[src/rtl/bc_ctrl_pkg.sv]
// Shared encodings for the basic-computer instruction sequencer: bus sources,
// control-strobe bit positions, ALU functions, opcodes and timing steps.
package bc_ctrl_pkg;

    typedef enum logic [2:0] {
        BUS_NONE = 3'd0,
        BUS_AR   = 3'd1,
        BUS_PC   = 3'd2,
        BUS_DR   = 3'd3,
        BUS_AC   = 3'd4,
        BUS_IR   = 3'd5,
        BUS_TR   = 3'd6,
        BUS_MEM  = 3'd7
    } bus_sel_e;

    typedef enum logic [1:0] {
        ALU_AND     = 2'd0,
        ALU_ADD     = 2'd1,
        ALU_PASS_DR = 2'd2
    } alu_op_e;

    typedef enum logic [2:0] {
        OP_AND  = 3'd0,
        OP_ADD  = 3'd1,
        OP_LDA  = 3'd2,
        OP_STA  = 3'd3,
        OP_BUN  = 3'd4,
        OP_BSA  = 3'd5,
        OP_ISZ  = 3'd6,
        OP_RRIO = 3'd7
    } opcode_e;

    typedef enum logic [2:0] {
        T0 = 3'd0,
        T1 = 3'd1,
        T2 = 3'd2,
        T3 = 3'd3,
        T4 = 3'd4,
        T5 = 3'd5,
        T6 = 3'd6
    } t_step_e;

    localparam int CTL_LD_AR  = 0;
    localparam int CTL_INR_AR = 1;
    localparam int CTL_LD_PC  = 2;
    localparam int CTL_INR_PC = 3;
    localparam int CTL_LD_DR  = 4;
    localparam int CTL_INR_DR = 5;
    localparam int CTL_LD_AC  = 6;
    localparam int CTL_LD_IR  = 7;
    localparam int CTL_LD_TR  = 8;
    localparam int CTL_MEM_WR = 9;
    localparam int CTRL_BITS  = 10;

    // Timing step on which each opcode finishes; RR/IO ends in its T3 wait.
    function automatic logic [2:0] last_step(input opcode_e op);
        case (op)
            OP_STA, OP_BUN:                 return T4;
            OP_AND, OP_ADD, OP_LDA, OP_BSA: return T5;
            OP_ISZ:                         return T6;
            default:                        return T3;
        endcase
    endfunction

endpackage

[src/rtl/bc_seq_counter.sv]
// 3-bit sequence counter (SC) with synchronous reset, clear and increment,
// exposing both the binary step and its one-hot T[6:0] decode.
module bc_seq_counter (
    input  logic       clk,
    input  logic       rst,
    input  logic       clr,
    input  logic       inr,
    output logic [2:0] sc,
    output logic [6:0] t
);

    logic [2:0] sc_q;
    logic [2:0] sc_d;

    always_comb begin
        sc_d = sc_q;
        if (clr) begin
            sc_d = 3'd0;
        end else if (inr) begin
            sc_d = sc_q + 3'd1;
        end
    end

    always_ff @(posedge clk) begin
        if (rst) begin
            sc_q <= 3'd0;
        end else begin
            sc_q <= sc_d;
        end
    end

    // Code 7 is outside T0..T6 and decodes to no step at all.
    assign t  = 7'(8'd1 << sc_q);
    assign sc = sc_q;

endmodule

[src/rtl/bc_instr_sequencer.sv]
// Instruction-cycle sequencer: latches opcode/I at T2 and decodes each timing
// step into bus select, control strobes, ALU function and handshake lines.
module bc_instr_sequencer
    import bc_ctrl_pkg::*;
#(
    parameter int CTRL_W = 16
) (
    input  logic              clk,
    input  logic              rst,
    input  logic              run,
    input  logic [15:0]       ir,
    input  logic              dr_zero,
    input  logic              rr_io_done,
    output logic [2:0]        bus_sel,
    output logic [CTRL_W-1:0] ctrl,
    output logic [1:0]        alu_op,
    output logic              rr_io_req,
    output logic              instr_done,
    output logic [2:0]        t_state
);

    opcode_e              op_q;
    opcode_e              op_d;
    logic                 i_q;
    logic                 i_d;
    logic [2:0]           sc;
    logic [6:0]           t;
    logic                 sc_clr;
    logic                 sc_inr;
    bus_sel_e             bus;
    alu_op_e              alu;
    logic [CTRL_BITS-1:0] ctrl_v;
    logic [2:0]           final_t;
    logic                 unused_ir;

    bc_seq_counter u_sc (
        .clk (clk),
        .rst (rst),
        .clr (sc_clr),
        .inr (sc_inr),
        .sc  (sc),
        .t   (t)
    );

    always_ff @(posedge clk) begin
        if (rst) begin
            op_q <= OP_AND;
            i_q  <= 1'b0;
        end else begin
            op_q <= op_d;
            i_q  <= i_d;
        end
    end

    always_comb begin
        bus        = BUS_NONE;
        alu        = ALU_AND;
        ctrl_v     = '0;
        rr_io_req  = 1'b0;
        instr_done = 1'b0;
        sc_clr     = 1'b0;
        sc_inr     = 1'b0;
        op_d       = op_q;
        i_d        = i_q;
        final_t    = last_step(op_q);

        case (1'b1)
            t[0]: begin
                if (run) begin
                    bus               = BUS_PC;
                    ctrl_v[CTL_LD_AR] = 1'b1;
                    sc_inr            = 1'b1;
                end
            end
            t[1]: begin
                bus                = BUS_MEM;
                ctrl_v[CTL_LD_IR]  = 1'b1;
                ctrl_v[CTL_INR_PC] = 1'b1;
                sc_inr             = 1'b1;
            end
            t[2]: begin
                bus               = BUS_IR;
                ctrl_v[CTL_LD_AR] = 1'b1;
                op_d              = opcode_e'(ir[14:12]);
                i_d               = ir[15];
                sc_inr            = 1'b1;
            end
            t[3]: begin
                if (op_q == OP_RRIO) begin
                    rr_io_req = 1'b1;
                    if (rr_io_done) begin
                        instr_done = 1'b1;
                        sc_clr     = 1'b1;
                    end
                end else begin
                    if (i_q) begin
                        bus               = BUS_MEM;
                        ctrl_v[CTL_LD_AR] = 1'b1;
                    end
                    sc_inr = 1'b1;
                end
            end
            t[4]: begin
                case (op_q)
                    OP_AND, OP_ADD, OP_LDA, OP_ISZ: begin
                        bus               = BUS_MEM;
                        ctrl_v[CTL_LD_DR] = 1'b1;
                    end
                    OP_STA: begin
                        bus                = BUS_AC;
                        ctrl_v[CTL_MEM_WR] = 1'b1;
                    end
                    OP_BUN: begin
                        bus               = BUS_AR;
                        ctrl_v[CTL_LD_PC] = 1'b1;
                    end
                    OP_BSA: begin
                        bus                = BUS_PC;
                        ctrl_v[CTL_MEM_WR] = 1'b1;
                        ctrl_v[CTL_INR_AR] = 1'b1;
                    end
                    default: ;
                endcase
            end
            t[5]: begin
                case (op_q)
                    OP_AND: begin
                        ctrl_v[CTL_LD_AC] = 1'b1;
                        alu               = ALU_AND;
                    end
                    OP_ADD: begin
                        ctrl_v[CTL_LD_AC] = 1'b1;
                        alu               = ALU_ADD;
                    end
                    OP_LDA: begin
                        ctrl_v[CTL_LD_AC] = 1'b1;
                        alu               = ALU_PASS_DR;
                    end
                    OP_BSA: begin
                        bus               = BUS_AR;
                        ctrl_v[CTL_LD_PC] = 1'b1;
                    end
                    OP_ISZ: begin
                        ctrl_v[CTL_INR_DR] = 1'b1;
                    end
                    default: ;
                endcase
            end
            t[6]: begin
                if (op_q == OP_ISZ) begin
                    bus                = BUS_DR;
                    ctrl_v[CTL_MEM_WR] = 1'b1;
                    ctrl_v[CTL_INR_PC] = dr_zero;
                end
            end
            default: sc_clr = 1'b1;
        endcase

        // Execute steps past an opcode's final step are unreachable and simply recover to T0.
        if (t[4] || t[5] || t[6]) begin
            if (sc == final_t) begin
                instr_done = 1'b1;
                sc_clr     = 1'b1;
            end else if (sc > final_t) begin
                sc_clr = 1'b1;
            end else begin
                sc_inr = 1'b1;
            end
        end
    end

    assign bus_sel   = bus;
    assign alu_op    = alu;
    assign ctrl      = CTRL_W'(ctrl_v);
    assign t_state   = sc;
    assign unused_ir = ^ir[11:0];

endmodule

[config.mk]
export PLATFORM = ihp-sg13g2
export DESIGN_NAME = bc_instr_sequencer
export DESIGN_NICKNAME = d
export VERILOG_FILES = /design/src/rtl/bc_ctrl_pkg.sv /design/src/rtl/bc_seq_counter.sv /design/src/rtl/bc_instr_sequencer.sv
export SDC_FILE = /design/constraint.sdc
export NUM_CORES = 1
export LEC_CHECK = 0
export BUFFER_PORTS_ARGS = -buffer_cell sg13g2_buf_2
export CAP_MARGIN = 20
export CORE_AREA = 20 20 83 86
export DETAILED_ROUTE_END_ITERATION = 8
export DIE_AREA = 0 0 103 106
export HOLD_SLACK_MARGIN = 0.05
export PLACE_DENSITY = 0.72
export REMOVE_ABC_BUFFERS = 1
export SKIP_LAST_GASP = 1
export SYNTH_ARGS = -nofsm -noshare
export SYNTH_HDL_FRONTEND = slang
export SYNTH_SLANG_ARGS = --single-unit
[constraint.sdc]
create_clock -name clk -period 1.57 [get_ports clk]
set_input_delay 0.3925 -clock clk [delete_from_list [all_inputs] [get_ports clk]]
set_output_delay 0.3925 -clock clk [all_outputs]
set_load 0.01 [all_outputs]
[ihp-sg13g2_excerpts/config.mk]
# From ihp-sg13g2/config.mk (excerpt)
# The design's config.mk overrides what is set with ?=.
export DONT_USE_CELLS += \
sg13g2_lgcp_1 \
sg13g2_sighold \
sg13g2_slgcp_1 \
sg13g2_dfrbp_2
export MIN_ROUTING_LAYER    ?= Metal2
export MAX_ROUTING_LAYER    ?= Metal5
[ihp-sg13g2_excerpts/tech.lef]
# From ihp-sg13g2/lef/sg13g2_tech.lef (excerpt)
LAYER Metal2
  TYPE ROUTING ;
  DIRECTION VERTICAL ;
  PITCH 0.48 ;
  WIDTH 0.20 ;
END Metal2
LAYER Metal3
  TYPE ROUTING ;
  DIRECTION HORIZONTAL ;
  PITCH 0.42 ;
  WIDTH 0.20 ;
END Metal3
LAYER Metal4
  TYPE ROUTING ;
  DIRECTION VERTICAL ;
  PITCH 0.48 ;
  WIDTH 0.20 ;
END Metal4
LAYER Metal5
  TYPE ROUTING ;
  DIRECTION HORIZONTAL ;
  PITCH 0.42 ;
  WIDTH 0.20 ;
END Metal5
# From ihp-sg13g2/lef/sg13g2_stdcell.lef (excerpt)
SITE CoreSite
  CLASS CORE ;
  SIZE 0.48 BY 3.78 ;
END CoreSite
[ihp-sg13g2_excerpts/setRC.tcl]
# From ihp-sg13g2/setRC.tcl (excerpt)
# kohm/um and pF/um, for estimates until the routed wires are extracted.
set_layer_rc -layer Metal2 -resistance 2.53519E-03 -capacitance 1.69121E-04
set_layer_rc -layer Metal3 -resistance 1.54329E-03 -capacitance 1.82832E-04
set_layer_rc -layer Metal4 -resistance 6.31424E-04 -capacitance 1.66454E-04
set_layer_rc -layer Metal5 -resistance 6.84051E-04 -capacitance 8.57431E-05
set_wire_rc -signal -resistance 2.07259E-03 -capacitance 1.73072E-04
set_wire_rc -clock -resistance 2.48603E-03 -capacitance 1.44812E-04
[ihp-sg13g2_excerpts/cells.lib]
/* Parts of the Liberty data used for synthesis and timing (excerpt, values as in the source).
   Cells: for some kinds of gate, the type with the most instances after synthesis of the first run.
   It also covers part of the worst setup path after synthesis of the first run. Delay tables are
   given for some arcs of that path. Everything else is left out. */
/* ihp-sg13g2/lib/sg13g2_stdcell_typ_1p20V_25C.lib */
library (sg13g2_stdcell_typ_1p20V_25C) {
  delay_model : table_lookup;
  capacitive_load_unit (1,pf);
  leakage_power_unit : "1pW";
  time_unit : "1ns";
  voltage_unit : "1V";
  input_threshold_pct_fall : 50;
  input_threshold_pct_rise : 50;
  nom_temperature : 25;
  nom_voltage : 1.2;
  output_threshold_pct_fall : 50;
  output_threshold_pct_rise : 50;
  slew_lower_threshold_pct_fall : 20;
  slew_lower_threshold_pct_rise : 20;
  slew_upper_threshold_pct_fall : 80;
  slew_upper_threshold_pct_rise : 80;
  operating_conditions (sg13g2_stdcell_typ_1p20V_25C) {
    process : 1;
    temperature : 25;
    voltage : 1.2;
  }
  lu_table_template (TIMING_DELAY_7x7ds1) {
    variable_1 : input_net_transition;
    variable_2 : total_output_net_capacitance;
  }
  cell (sg13g2_buf_2) {
    area : 9.072;
    pin (X) {
      direction : "output";
      function : "A";
      timing () {
        related_pin : "A";
        timing_sense : positive_unate;
        timing_type : combinational;
        cell_rise (TIMING_DELAY_7x7ds1) {
          index_1 ("0.0186, 0.0966, 0.174, 0.3294, 0.6408, 1.263, 2.5074");
          index_2 ("0.001, 0.0468, 0.078, 0.1296, 0.216, 0.36, 0.6");
          values ( \
            "0.0560683, 0.126202, 0.169967, 0.241918, 0.362315, 0.562233, 0.895548", \
            "0.0935084, 0.164723, 0.20844, 0.280341, 0.400506, 0.601202, 0.934418", \
            "0.117733, 0.190429, 0.234213, 0.306203, 0.42641, 0.626761, 0.960431", \
            "0.152792, 0.229717, 0.272788, 0.344359, 0.46425, 0.664215, 0.997503", \
            "0.200937, 0.287749, 0.330368, 0.401223, 0.520785, 0.719891, 1.05289", \
            "0.26609, 0.368462, 0.411913, 0.48229, 0.601108, 0.800279, 1.13212", \
            "0.354724, 0.48041, 0.528316, 0.600564, 0.719995, 0.917843, 1.24889" \
          );
        }
      }
    }
    pin (A) {
      direction : "input";
      capacitance : 0.00261926;
      rise_capacitance : 0.002663;
      fall_capacitance : 0.00257552;
    }
  }
  cell (sg13g2_nand2b_1) {
    area : 9.072;
    cell_leakage_power : 128.618;
    pin (Y) {
      direction : "output";
      function : "!(!A_N*B)";
      timing () {
        related_pin : "A_N";
        timing_sense : positive_unate;
        timing_type : combinational;
        cell_rise (TIMING_DELAY_7x7ds1) {
          index_1 ("0.0186, 0.0966, 0.174, 0.3294, 0.6408, 1.263, 2.5074");
          index_2 ("0.001, 0.0234, 0.039, 0.0648, 0.108, 0.18, 0.3");
          values ( \
            "0.0520899, 0.117563, 0.161084, 0.23316, 0.35317, 0.5536, 0.887144", \
            "0.0854411, 0.151485, 0.195193, 0.267197, 0.387421, 0.587662, 0.921631", \
            "0.106475, 0.173123, 0.216762, 0.288729, 0.409, 0.609352, 0.943071", \
            "0.136113, 0.205001, 0.248552, 0.320037, 0.440378, 0.640785, 0.97438", \
            "0.176159, 0.251246, 0.294552, 0.365985, 0.48575, 0.68581, 1.01954", \
            "0.230913, 0.318409, 0.361631, 0.432675, 0.552261, 0.75204, 1.08467", \
            "0.301708, 0.409804, 0.456663, 0.529058, 0.649462, 0.848381, 1.18183" \
          );
        }
      }
    }
    pin (A_N) {
      direction : "input";
      capacitance : 0.00224218;
      rise_capacitance : 0.0022721;
      fall_capacitance : 0.00221226;
    }
    pin (B) {
      direction : "input";
      capacitance : 0.00302537;
      rise_capacitance : 0.00314371;
      fall_capacitance : 0.00290704;
    }
  }
  cell (sg13g2_nor2_1) {
    area : 7.2576;
    cell_leakage_power : 82.9235;
    pin (Y) {
      direction : "output";
      function : "!(A+B)";
      timing () {
        related_pin : "B";
        timing_sense : negative_unate;
        timing_type : combinational;
        cell_rise (TIMING_DELAY_7x7ds1) {
          index_1 ("0.0186, 0.0966, 0.174, 0.3294, 0.6408, 1.263, 2.5074");
          index_2 ("0.001, 0.0234, 0.039, 0.0648, 0.108, 0.18, 0.3");
          values ( \
            "0.0354437, 0.167884, 0.257977, 0.406183, 0.654438, 1.06774, 1.75696", \
            "0.0583183, 0.203188, 0.293381, 0.442158, 0.690831, 1.10461, 1.79402", \
            "0.0706742, 0.236449, 0.327929, 0.476635, 0.725244, 1.14, 1.82824", \
            "0.0875366, 0.294866, 0.395804, 0.54924, 0.798443, 1.21217, 1.90141", \
            "0.110238, 0.382659, 0.507416, 0.682432, 0.944948, 1.36212, 2.05097", \
            "0.139966, 0.503209, 0.664244, 0.885028, 1.19355, 1.64636, 2.34522", \
            "0.178398, 0.659607, 0.878351, 1.16965, 1.5666, 2.11326, 2.89652" \
          );
        }
      }
    }
    pin (A) {
      direction : "input";
      capacitance : 0.00304068;
      rise_capacitance : 0.00301218;
      fall_capacitance : 0.00306918;
    }
    pin (B) {
      direction : "input";
      capacitance : 0.00291906;
      rise_capacitance : 0.00299277;
      fall_capacitance : 0.00284534;
    }
  }
  cell (sg13g2_o21ai_1) {
    area : 9.072;
    cell_leakage_power : 126.64;
    pin (Y) {
      direction : "output";
      function : "!((A1+A2)*B1)";
    }
    pin (A1) {
      direction : "input";
      capacitance : 0.00337155;
      rise_capacitance : 0.00346418;
      fall_capacitance : 0.00327892;
    }
    pin (A2) {
      direction : "input";
      capacitance : 0.0033406;
      rise_capacitance : 0.00352754;
      fall_capacitance : 0.00315366;
    }
    pin (B1) {
      direction : "input";
      capacitance : 0.00320963;
      rise_capacitance : 0.00329962;
      fall_capacitance : 0.00311964;
    }
  }
}
* Word level (Yosys, flattened, before mapping) *
Index checks and enable logic that the tools add are counted.

storage, ports and cells
  output and inout port bits = 26
  flip-flop bits (word level) = 7

cells by class
  multiplexer cells = 104
  eq/ne operators = 8
  add/subtract/negate cells = 1
  reduce and logical (&&, ||, !) cells = 10
  magnitude comparators = 1
  bitwise logic cells = 2
  shift-type cells = 1

operators by type and width
  kind                 number
  $mux 1               78
  $mux 2               15
  $mux 3               8
  $eq 3x3->1 const B   4
  $pmux 3 s4           1
  $pmux 3 s3           1
  $reduce_or 4->1      2
  $shl 1x3->7 const A  1
  $eq 3x2->1 const B   2
  $reduce_or 2->1      3
  $pmux 2 s2           1
  $add 3x1->3 const B  1
  $eq 3x1->1 const B   1
  $eq 3x3->1           1
  $gt 3x3->1           1
  $logic_not 3->1      1
  $reduce_and 3->1     1
  $reduce_or 3->1      1
  $logic_or 1x1->1     2
  $not 1->1            2

* Logic depth before layout (Yosys ltp) *
Gate-level depths: netlist of the first run.

  depth after elaboration = 12
  gate-level depth with buffers = 6
  gate-level depth less buffers = 4

* By module *
Synthesis of the first run repeated with hierarchy kept, for this count alone.

unflattened totals
  cells, all modules = 147
  area total of the unflattened synthesis = 1647.4 sq um

by module, submodules not included
  module              cells each  sequential area each (sq um)  area an instance (sq um)  instances
  bc_instr_sequencer  124         196.0                         1288.1                    1
  bc_seq_counter      23          147.0                         359.3                     1

* Worst setup path after synthesis of the first run *
No wires, ideal clock.

  path type = register to output
  from = register u_sc.sc_q[0], in the netlist u_sc.sc[0]
  to = output port ctrl[3]
  data arrival time = 782 ps
  setup slack = 396 ps
  cell stages (with the launch flop) = 6
  cells stage by stage = dfrbpq_1 buf_8 buf_2 nand2b_1 nor2_1 nand2b_1

between the ends
  longest elaborated chain between the ends = 8

RTL lines
  what                    RTL line                  RTL
  start, declared         bc_seq_counter.sv:12      logic [2:0] sc_q;
  start signal, assigned  bc_seq_counter.sv:26      sc_q <= 3'd0;
  start signal, assigned  bc_seq_counter.sv:28      sc_q <= sc_d;
  $shl 1x3->7 (*)         bc_seq_counter.sv:33      assign t = 7'(8'd1 << sc_q);
  $mux 1 (6 in a row)     bc_instr_sequencer.sv:67  case (1'b1)
  $mux 1 (*)              bc_instr_sequencer.sv:67
  end, declared           bc_instr_sequencer.sv:15  output logic [CTRL_W-1:0] ctrl,

Mark *: on every way between the ends. The rest lies on a longest branch, timed or not.

* Worst setup path in the final report of the first run *
  from = register op_q[2]
  to = output port bus_sel[0]

between the ends
  longest elaborated chain between the ends = 9

RTL lines
  what                                                     RTL line                  RTL
  start, declared                                          bc_instr_sequencer.sv:22  opcode_e op_q;
  start signal, assigned                                   bc_instr_sequencer.sv:50  op_q <= op_d;
  branches (longest 5 deep; another with $reduce_or 4->1)  -
  $mux 3 (*) (4 in a row)                                  bc_instr_sequencer.sv:67
  end, declared                                            bc_instr_sequencer.sv:14  output logic [2:0] bus_sel,

Every way passes the cells marked *.

* Cells and area after synthesis of the first run, for the excerpt's cell types *
instances and area
  cell                           number  total area (sq um)
  nor2_1                         15      108.9
  nand2b_1                       9       81.6
  o21ai_1                        9       81.6
  buf_2                          5       45.4
  types not in the excerpt (23)  88      1155.6
  total                          126     1473.1

* Cell delays on the worst setup path before layout of the first run *
No wires, ideal clock.

launch
  path type = register to output
  clock arrival at the launching flip-flop = 0.0000 ns

arc by arc
  cell      timing arc  edge in and out  input slew (ns)  load capacitance (pF)  arc delay (ns)  output arrival (ns)
  dfrbpq_1  CLK to Q    rise to rise     0.0000           0.0187                 0.1988          0.1988
  buf_8     A to X      rise to rise     0.0851           0.0254                 0.0978          0.2966
  buf_2     A to X      rise to rise     0.0291           0.0334                 0.1108          0.4074
  nand2b_1  B to Y      rise to fall     0.0781           0.0151                 0.1209          0.5283
  nor2_1    B to Y      fall to rise     0.1024           0.0123                 0.1329          0.6612
  nand2b_1  A_N to Y    rise to rise     0.1282           0.0100                 0.1207          0.7819

end of the path
  data arrival time = 0.7819 ns
  required time = 1.1775 ns
  setup slack = 0.3956 ns

==> impl_metrics.env, run 1 <==
export IMPL_worst_pin_slew_ps=159
export IMPL_netlist_area_um2=1470
export IMPL_syn_avg_cell_area_um2=11.7
export IMPL_port_buffers=27
export IMPL_synthFlopType="dfrbpq_1"
export IMPL_synth_largest_area_cell="dfrbpq_1"
export IMPL_htree_num_levels=1
export IMPL_layout_setup_ws_ps=110
export IMPL_combPwrFrac=0.579
export IMPL_syn2layout_area_growth_pct=24.1
export IMPL_setup_viol=0
export IMPL_antenna_found_initial=0
export IMPL_yosys_warnings=1
export IMPL_arrival_ps=1070
export IMPL_power_density_nw_per_um2=572
export IMPL_row_count=16
export IMPL_period_share=0.930
export IMPL_critPathKind="register to output pin"
export IMPL_p_clk_frac=0.077
export IMPL_swShare=0.391
export IMPL_final_setup_skew_ps=2.37
export IMPL_crit_path_start_kind="register"
export IMPL_yosysSeqAreaShare=0.233
export IMPL_die_h_um=106
export IMPL_first_pass_iters=4
export IMPL_wirelength_um=3770
export IMPL_status="completed"
export IMPL_avgRoutedWirePerCell_um=21.8
export IMPL_drt_initial_drc_count=86
export IMPL_drv_fanout=0
export IMPL_cts_buffer_depth=2
export IMPL_grtUsageTotal=0.0484
export IMPL_core_area_um2=3770
export IMPL_min_path_cells=2
export IMPL_dpl_worst_slack_ps=223
export IMPL_numClockSinks=7
export IMPL_hpwlAfterDp_um=3050
export IMPL_ys_types=27
export IMPL_drive_gt1_frac=0.225
export IMPL_fin_nets=195
export IMPL_reg2regPathDepth=5
export IMPL_synthTopCellsByArea="dfrbpq_1 23%, nor2_1 7.4%, nand2b_1 5.5%"
export IMPL_via_per_inst=5.57
export IMPL_p_int_mw=0.636
export IMPL_num_vias=964
export IMPL_crit_fanout=8
export IMPL_cts_root_buf="buf_2"
export IMPL_cts_buffers=3
export IMPL_period_needed_ps=1460
export IMPL_grt_overflow_total=0
export IMPL_antenna_cells=0
export IMPL_io_pins=47
export IMPL_post_route_drc_count=0
export IMPL_slew_headroom=0.937
export IMPL_finalHoldViolations=0
export IMPL_syn_inst=126
export IMPL_tapCellCount=0
export IMPL_report_final_slew_viol_count=0
export IMPL_setup_tns_ps=0
export IMPL_endpoint_kind="output pin"
export IMPL_clkLatencyLatePin_ps=150
export IMPL_synth_top_area_share=0.233
export IMPL_grt_start_max_net_pins=9
export IMPL_ys_ff_latch=7
export IMPL_p_seq_frac=0.344
export IMPL_p_leak_nw=127
export IMPL_ant_nets=0
export IMPL_cts_hold_buf=0
export IMPL_layout_common_cells="33 x buf_2, 17 x buf_1, 15 x nor2_1"
export IMPL_initial_utilization=0.390
export IMPL_die_area_um2=10900
export IMPL_max_freq_mhz=685
export IMPL_grt_pass1_vias=915
export IMPL_cts_clk_slew_worst_paths_ps=50
export IMPL_die_w_um=103
export IMPL_switchingPower_mw=0.409
export IMPL_cp_required_ps=1180
export IMPL_hp_class="input pin to register"
export IMPL_grt_first_pass_wirelength_um=5820
export IMPL_nFillCells=250
export IMPL_cap_violations=0
export IMPL_final_common_cell="buf_2"
export IMPL_gp_congestion=0.504
export IMPL_tritoncts="built"
export IMPL_vdd_ir_drop_max_v=0.00651
[critical path, stage by stage (launching register included)]
cell      delay, ps
dfrbpq_1        280
buf_1           130
nand3_1         110
a21oi_1         110
or3_1           110
nand3_1          80
buf_2           100
[state kept, by name (all words and copies together), names as in the netlist]
signal / count
op_q: 3
u_sc.sc: 3
i_q: 1
[final cells by class]
| cell class | count | area, µm² | area share |
|---|---|---|---|
| timing repair buffer | 48 | 410 | 0.224 |
| sequential | 7 | 348 | 0.190 |
| inverter | 6 | 32.7 | 0.0179 |
| clock buffer | 3 | 27.2 | 0.0149 |
| multi-input combinational | 94 | 904 | 0.494 |
| clock inverter | 1 | 5.44 | 0.00298 |
| tie | 14 | 102 | 0.0556 |
[worst paths after layout]
path                                  from    endpoint  slack (ps)
worst max-delay path               op_q[2]  bus_sel[0]         110
worst min register to register  u_sc.sc[2]  u_sc.sc[2]         420
worst max register to register  u_sc.sc[1]         i_q         520
worst min-delay path                   rst     op_q[2]         400
[through the flow]
stage,hold slack [ps],instances,power (mW),instance area (µm²),util
after global placement,388,165,0.931,1750,0.465
after global routing,389,173,1.13,1830,0.485
final,399,173,1.05,1830,0.485
after floorplan,382,121,0.705,1380,-
after detailed placement,401,165,0.943,1750,0.465
after CTS,395,169,1.03,1790,0.474
[cell families after synthesis]
logic type	share of synthesized area
compound gates	0.134
xor+xnor	0.0197
buf+inv	0.144
flops	0.233
mux	0.0493
other cells	0.00985
simple gates	0.410
[metal layers]
metal	wire length, µm	vias to the layer above	share of wire	track usage
Metal4	179	0	0.047	0.00138
Metal1	-	494	-	-
Metal2	2000	430	0.53	0.130
Metal3	1590	40	0.42	0.0714
Metal5	0	-	0	0
[cell usage after synthesis (all sizes together), types with 3 or more instances]
| cell type | number |
|---|---|
| a21oi | 8 |
| and3 | 3 |
| nor2 | 15 |
| nand4 | 5 |
| nand2 | 8 |
| mux2 | 4 |
| a22oi | 4 |
| dfrbpq | 7 |
| and2 | 3 |
| o21ai | 9 |
| nand2b | 9 |
| nand3 | 6 |
| buf | 17 |
| inv | 6 |
| nor2b | 11 |
[power groups by stage]
stage / clock [mW] / combinational (mW) / sequential, mW
floorplan: 0 / 0.316 / 0.389
global placement: 0 / 0.575 / 0.357
detailed placement: 0 / 0.585 / 0.357
CTS: 0.0848 / 0.588 / 0.354
global route: 0.0952 / 0.668 / 0.366
finish: 0.0808 / 0.605 / 0.360
[repair_timing]
action,4_1_cts,5_1_grt
endpoints found under the setup margin,0,4
setup buffers,0,4
gates resized for setup,0,5
(Power assumes the default switching activity.)
==> run 2, diff against run 1 <==
clock period = 1.78 ns   (was 1.57 ns; I/O delays follow)
==> impl_metrics.env, run 2 (synthesis results as in run 1) <==
export IMPL_status="completed"
export IMPL_port_buffers=27
export IMPL_period_share=0.900
export IMPL_combPwrFrac=0.573
export IMPL_drive_gt1_frac=0.195
export IMPL_die_area_um2=10900
export IMPL_r2r_start="u_sc.sc[0]"
export IMPL_core_area_um2=3770
export IMPL_nFillCells=255
export IMPL_cp_required_ps=1330
export IMPL_hp_class="register to register"
export IMPL_multi_input_area_um2=904
export IMPL_wl_metal4_um=82
export IMPL_max_freq_mhz=625
export IMPL_cts_buffers=3
export IMPL_design_area_um2=1750
export IMPL_layout_common_cells="30 x buf_2, 15 x nor2_1, 12 x buf_1"
export IMPL_antenna_found_initial=0
export IMPL_grt_pass1_vias=888
export IMPL_crit_path_start_kind="register"
export IMPL_swShare=0.394
export IMPL_fin_nets=186
export IMPL_clkLatencyLatePin_ps=150
export IMPL_cts_buffer_depth=2
export IMPL_p_clk_frac=0.079
export IMPL_r2r_setup_slack_ps=610
export IMPL_report_final_slew_viol_count=0
export IMPL_cts_clk_slew_worst_paths_ps=50
export IMPL_wl_metal2_um=1970
export IMPL_cp_slowest_cell="dfrbpq_1"
export IMPL_worst_pin_slew_ps=188
export IMPL_row_count=16
export IMPL_hpwlAfterDp_um=2980
export IMPL_setup_viol=0
export IMPL_switchingPower_mw=0.350
export IMPL_first_pass_iters=4
export IMPL_io_pins=47
export IMPL_drv_fanout=0
export IMPL_grtUsageTotal=0.0467
export IMPL_die_h_um=106
export IMPL_seq_area_um2=343
export IMPL_avgRoutedWirePerCell_um=21.7
export IMPL_endpoint_kind="output pin"
export IMPL_gp_congestion=0.504
export IMPL_setup_tns_ps=0
export IMPL_htree_num_levels=1
export IMPL_placed_area_um2=1710
export IMPL_die_w_um=103
export IMPL_cts_root_buf="buf_2"
export IMPL_cts_hold_buf=0
export IMPL_initial_utilization=0.390
export IMPL_numClockSinks=7
export IMPL_tritoncts="built"
export IMPL_hold_path_endpoint="op_q[2]"
export IMPL_fin_util=0.463
export IMPL_num_vias=894
export IMPL_reg2regPathDepth=6
export IMPL_dpl_worst_slack_ps=364
export IMPL_final_setup_skew_ps=3.72
export IMPL_slew_headroom=0.925
export IMPL_r2r_end="op_q[1]"
export IMPL_period_needed_ps=1600
export IMPL_min_path_cells=2
export IMPL_arrival_ps=1160
export IMPL_timing_critical_path_mode_cell="nand3_1"
export IMPL_p_leak_nw=131
export IMPL_critPathKind="register to output pin"
export IMPL_ctsResizeCount=0
export IMPL_grt_overflow_total=0
export IMPL_layout_setup_ws_ps=179
export IMPL_antenna_cells=0
export IMPL_grt_first_pass_wirelength_um=5640
export IMPL_hold_path_startpoint="op_q[2]"
export IMPL_finalHoldViolations=0
export IMPL_cap_violations=0
export IMPL_path_cells="buf_1, nand3_1, a21oi_1, or3_1, nand3_1, buf_2"
export IMPL_fin_total_pwr_mw=0.889
export IMPL_tapCellCount=0
export IMPL_post_route_drc_count=0
export IMPL_wl_metal3_um=1500
export IMPL_crit_fanout=6
export IMPL_p_seq_frac=0.349
export IMPL_ant_nets=0
export IMPL_grt_start_max_net_pins=9
export IMPL_power_density_nw_per_um2=509
export IMPL_vdd_ir_drop_max_v=0.00315
export IMPL_syn2layout_area_growth_pct=18.5
export IMPL_max_stage_delay_ps=220
export IMPL_rsz0062_at_grt="no"
export IMPL_wirelength_um=3550
export IMPL_p_int_mw=0.539
export IMPL_via_per_inst=5.45
export IMPL_drt_initial_drc_count=98
export IMPL_final_common_cell="buf_2"
export IMPL_cts_setup_buffers=0
run 2: cell types whose count changed in the layout (fill, tap and decap cells not counted):
cell / change
dfrbpq_2: -3
buf_2: -3
buf_1: -5
buf_4: -1
dfrbpq_1: +3
run 2: power by group through the flow:
stage               Sequential (mW)  Clock [mW]  Combinational (mW)
global placement              0.312           0               0.500
detailed placement            0.315           0               0.507
finish                        0.310      0.0701               0.509
global route                  0.317      0.0796               0.570
CTS                           0.312      0.0728               0.510
floorplan                     0.343           0               0.279
run 2: worst max-delay path: cells and delay by family (launching register included):
| kind | cells | cell delay (ps) |
|---|---|---|
| flip-flops | 1 | 220 |
| buffers and inverters | 2 | 250 |
| AO/OA/AOI/OAI | 1 | 140 |
| AND/OR/NAND/NOR | 3 | 390 |
run 2: through the flow:
stage,hold slack (ps),cells
floorplan,382,121
global placement,408,160
detailed placement,406,160
CTS,422,164
global route,437,164
finish,425,164
run 2: worst max-delay path by stage:
| stage | startpoint | end | slack (ps) |
|---|---|---|---|
| after floorplan | u_sc.sc[2] | bus_sel[1] | 520 |
| after global placement | op_q[1] | bus_sel[0] | 360 |
| after detailed placement | u_sc.sc[2] | bus_sel[1] | 360 |
| after CTS | op_q[1] | bus_sel[0] | 180 |
| after global routing | u_sc.sc[2] | bus_sel[1] | 60 |
| final | op_q[1] | bus_sel[0] | 180 |
run 2: layout make-up:
type	count	share of cell area
tie cells	14	0.0582
multi-input cells	94	0.518
clock inverters	1	0.00312
flip-flops and latches	7	0.196
clock buffers	3	0.0156
inverters	6	0.0187
repair buffers	39	0.190
run 2: layer usage:
metal / GRT usage / vias to the layer above / share of wire
Metal1: - / 476 / -
Metal2: 0.128 / 397 / 0.56
Metal3: 0.0678 / 21 / 0.42
Metal4: 0 / 0 / 0.023
Metal5: 0 / - / 0
==> run 3, diff against run 2 <==
ABC_AREA = 1   (was not set)
CTS_BUF_LIST = sg13g2_buf_4   (was not set)
PLACE_DENSITY = 0.65   (was 0.72)
==> impl_metrics.env, run 3 <==
export IMPL_status="completed"
export IMPL_report_final_slew_viol_count=0
export IMPL_layout_common_cells="27 x buf_2, 18 x nand2_1, 13 x inv_1, 13 x nor2_1, 10 x nand3_1"
export IMPL_syn_avg_cell_area_um2=10.8
export IMPL_hold_path_endpoint="i_q"
export IMPL_die_area_um2=10900
export IMPL_tritoncts="built"
export IMPL_hold_path_startpoint="i_q"
export IMPL_ctsResizeCount=0
export IMPL_globalRoutemetal2Util=0.0943
export IMPL_numClockSinks=7
export IMPL_path_cells="nand3_1, buf_4, inv_1, nor2_1, inv_1, nor2_1, nor3_1, nand3b_1, buf_2"
export IMPL_final_common_cell="buf_2"
export IMPL_htree_num_levels=1
export IMPL_row_count=16
export IMPL_reg2regPathDepth=6
export IMPL_max_freq_mhz=621
export IMPL_port_buffers=27
export IMPL_drt_initial_drc_count=28
export IMPL_synthTopCellsByArea="dfrbpq_1 28%, nand2_1 11%, nor2_1 7.7%"
export IMPL_antenna_cells=0
export IMPL_crit_buf_inv=4
export IMPL_drive_gt1_frac=0.289
export IMPL_crit_path_start_kind="register"
export IMPL_core_area_um2=3770
export IMPL_nFillCells=269
export IMPL_synth_largest_area_cell="dfrbpq_1"
export IMPL_grt_use_metal4=0
export IMPL_cts_buffer_depth=2
export IMPL_p_leak_nw=139
export IMPL_first_pass_iters=4
export IMPL_gp_congestion=0.531
export IMPL_cp_required_ps=1330
export IMPL_grt_overflow_total=0
export IMPL_num_vias=767
export IMPL_period_share=0.905
export IMPL_period_needed_ps=1610
export IMPL_r2r_start="u_sc.sc[1]"
export IMPL_crit_fanout=6
export IMPL_hp_class="register to register"
export IMPL_antenna_found_initial=0
export IMPL_via_per_inst=5.05
export IMPL_arrival_ps=1170
export IMPL_grt_busiest_layer="Metal2"
export IMPL_grtUsageTotal=0.0369
export IMPL_wirelength_um=2900
export IMPL_seq_area_um2=343
export IMPL_worst_pin_slew_ps=304
export IMPL_use_metal3=0.0586
export IMPL_finalHoldViolations=0
export IMPL_rsz0062_at_grt="no"
export IMPL_yosys_warnings=1
export IMPL_avgRoutedWirePerCell_um=19.1
export IMPL_hpwlAfterDp_um=2570
export IMPL_critPathKind="register to output pin"
export IMPL_synth_common_cells="18 x nand2_1, 13 x nor2_1, 12 x inv_1, 10 x nand3_1, 8 x o21ai_1"
export IMPL_die_h_um=106
export IMPL_setup_tns_ps=0
export IMPL_initial_utilization=0.325
export IMPL_ant_nets=0
export IMPL_cts_buffers=3
export IMPL_cts_clk_slew_worst_paths_ps=30
export IMPL_endpoint_kind="output pin"
export IMPL_max_stage_delay_ps=260
export IMPL_final_setup_skew_ps=1.76
export IMPL_syn2layout_area_growth_pct=29.3
export IMPL_slew_headroom=0.879
export IMPL_die_w_um=103
export IMPL_cp_slowest_cell="dfrbpq_1"
export IMPL_io_pins=47
export IMPL_min_path_cells=2
export IMPL_grt_start_max_net_pins=9
export IMPL_setup_viol=0
export IMPL_power_density_nw_per_um2=512
export IMPL_r2r_setup_slack_ps=700
export IMPL_drv_fanout=0
export IMPL_synthFlopType="dfrbpq_1"
export IMPL_grt_pass1_vias=771
export IMPL_grt_first_pass_wirelength_um=4420
export IMPL_ys_types=23
export IMPL_post_route_drc_count=0
export IMPL_vdd_ir_drop_max_v=0.00459
export IMPL_ys_ff_latch=7
export IMPL_cap_violations=0
export IMPL_holdWs_ps=294
export IMPL_cts_root_buf="buf_4"
export IMPL_synth_top_area_share=0.280
export IMPL_syn_inst=113
export IMPL_dpl_worst_slack_ps=279
export IMPL_multi_input_area_um2=711
export IMPL_tapCellCount=0
export IMPL_r2r_end="i_q"
export IMPL_netlist_area_um2=1220
export IMPL_synth_most_common_cell="nand2_1"
export IMPL_layout_setup_ws_ps=169
export IMPL_clkLatencyLatePin_ps=160
export IMPL_fin_nets=174
export IMPL_yosysSeqAreaShare=0.280
export IMPL_path_delay_family="simple AND/OR/NAND/NOR gates"
## run 3: changes by cell type after synthesis, sizes merged, moves of 6 or more
cell | previous run | this run
nor2b | 11 | 3
inv | 6 | 17
nand2b | 9 | 3
buf | 17 | 7
nand2 | 8 | 24
nor3 | 2 | 8
## run 3: power by group
part / internal, mW / switching [mW]
combinational: 0.167 / 0.222
sequential: 0.281 / 0.0410
clock: 0.0632 / 0.0368
## run 3: metrics by stage
stage               cells  area (µm²)  utilization  power [mW]
finish                152        1580        0.420       0.812
global route          152        1580        0.420       0.876
CTS                   150        1560        0.414       0.823
floorplan             118        1260            -       0.577
detailed placement    146        1510        0.401       0.720
global placement      146        1510        0.401       0.711
## run 3: cells by family (layout without fill, tap and decap cells)
family | Yosys count | in the layout | synth area share
AND/OR/NAND/NOR | 64 | 64 | 0.452
buffers and inverters | 24 | 51 | 0.127
AO/OA/AOI/OAI | 16 | 16 | 0.129
flip-flops | 7 | 7 | 0.280
other | 2 | 14 | 0.0119
## run 3: how the worst max path moves through the flow
stage / startpoint / endpoint / slack [ps] / cells past startpoint
2_1_floorplan: op_q[0] / bus_sel[0] / 480 / 7
3_3_place_gp: op_q[0] / bus_sel[0] / 280 / 8
3_5_place_dp: op_q[0] / bus_sel[0] / 280 / 8
4_1_cts: op_q[0] / bus_sel[0] / 100 / 8
5_1_grt: op_q[0] / bus_sel[0] / 40 / 9
6_report: op_q[0] / bus_sel[0] / 170 / 9
## run 3: area by class of cell
| class | instances | share of cell area |
|---|---|---|
| inverters | 17 | 0.0664 |
| repair buffers | 30 | 0.173 |
| clock buffers | 3 | 0.0275 |
| clock inverters | 1 | 0.00344 |
| flip-flops and latches | 7 | 0.216 |
| tie cells | 14 | 0.0641 |
| multi-input cells | 80 | 0.449 |
## run 3: what timing repair did
action,in CTS,in global routing
setup buffers,0,2
setup endpoints to repair,0,1
hold buffers,0,0
## run 3: worst reg2reg max path, delay by kind of cell, from the launching register on
kind                   cells  stage delay [ps]
buffers and inverters      3              330
DFF                        1              240
AOI/OAI and AO/OA          2              160
and+or+nand+nor            1              240
## run 3: per-layer routing
layer	wire (µm)	share of wire
Metal5	0	0
Metal4	29	0.010
Metal3	1320	0.46
Metal2	1550	0.53
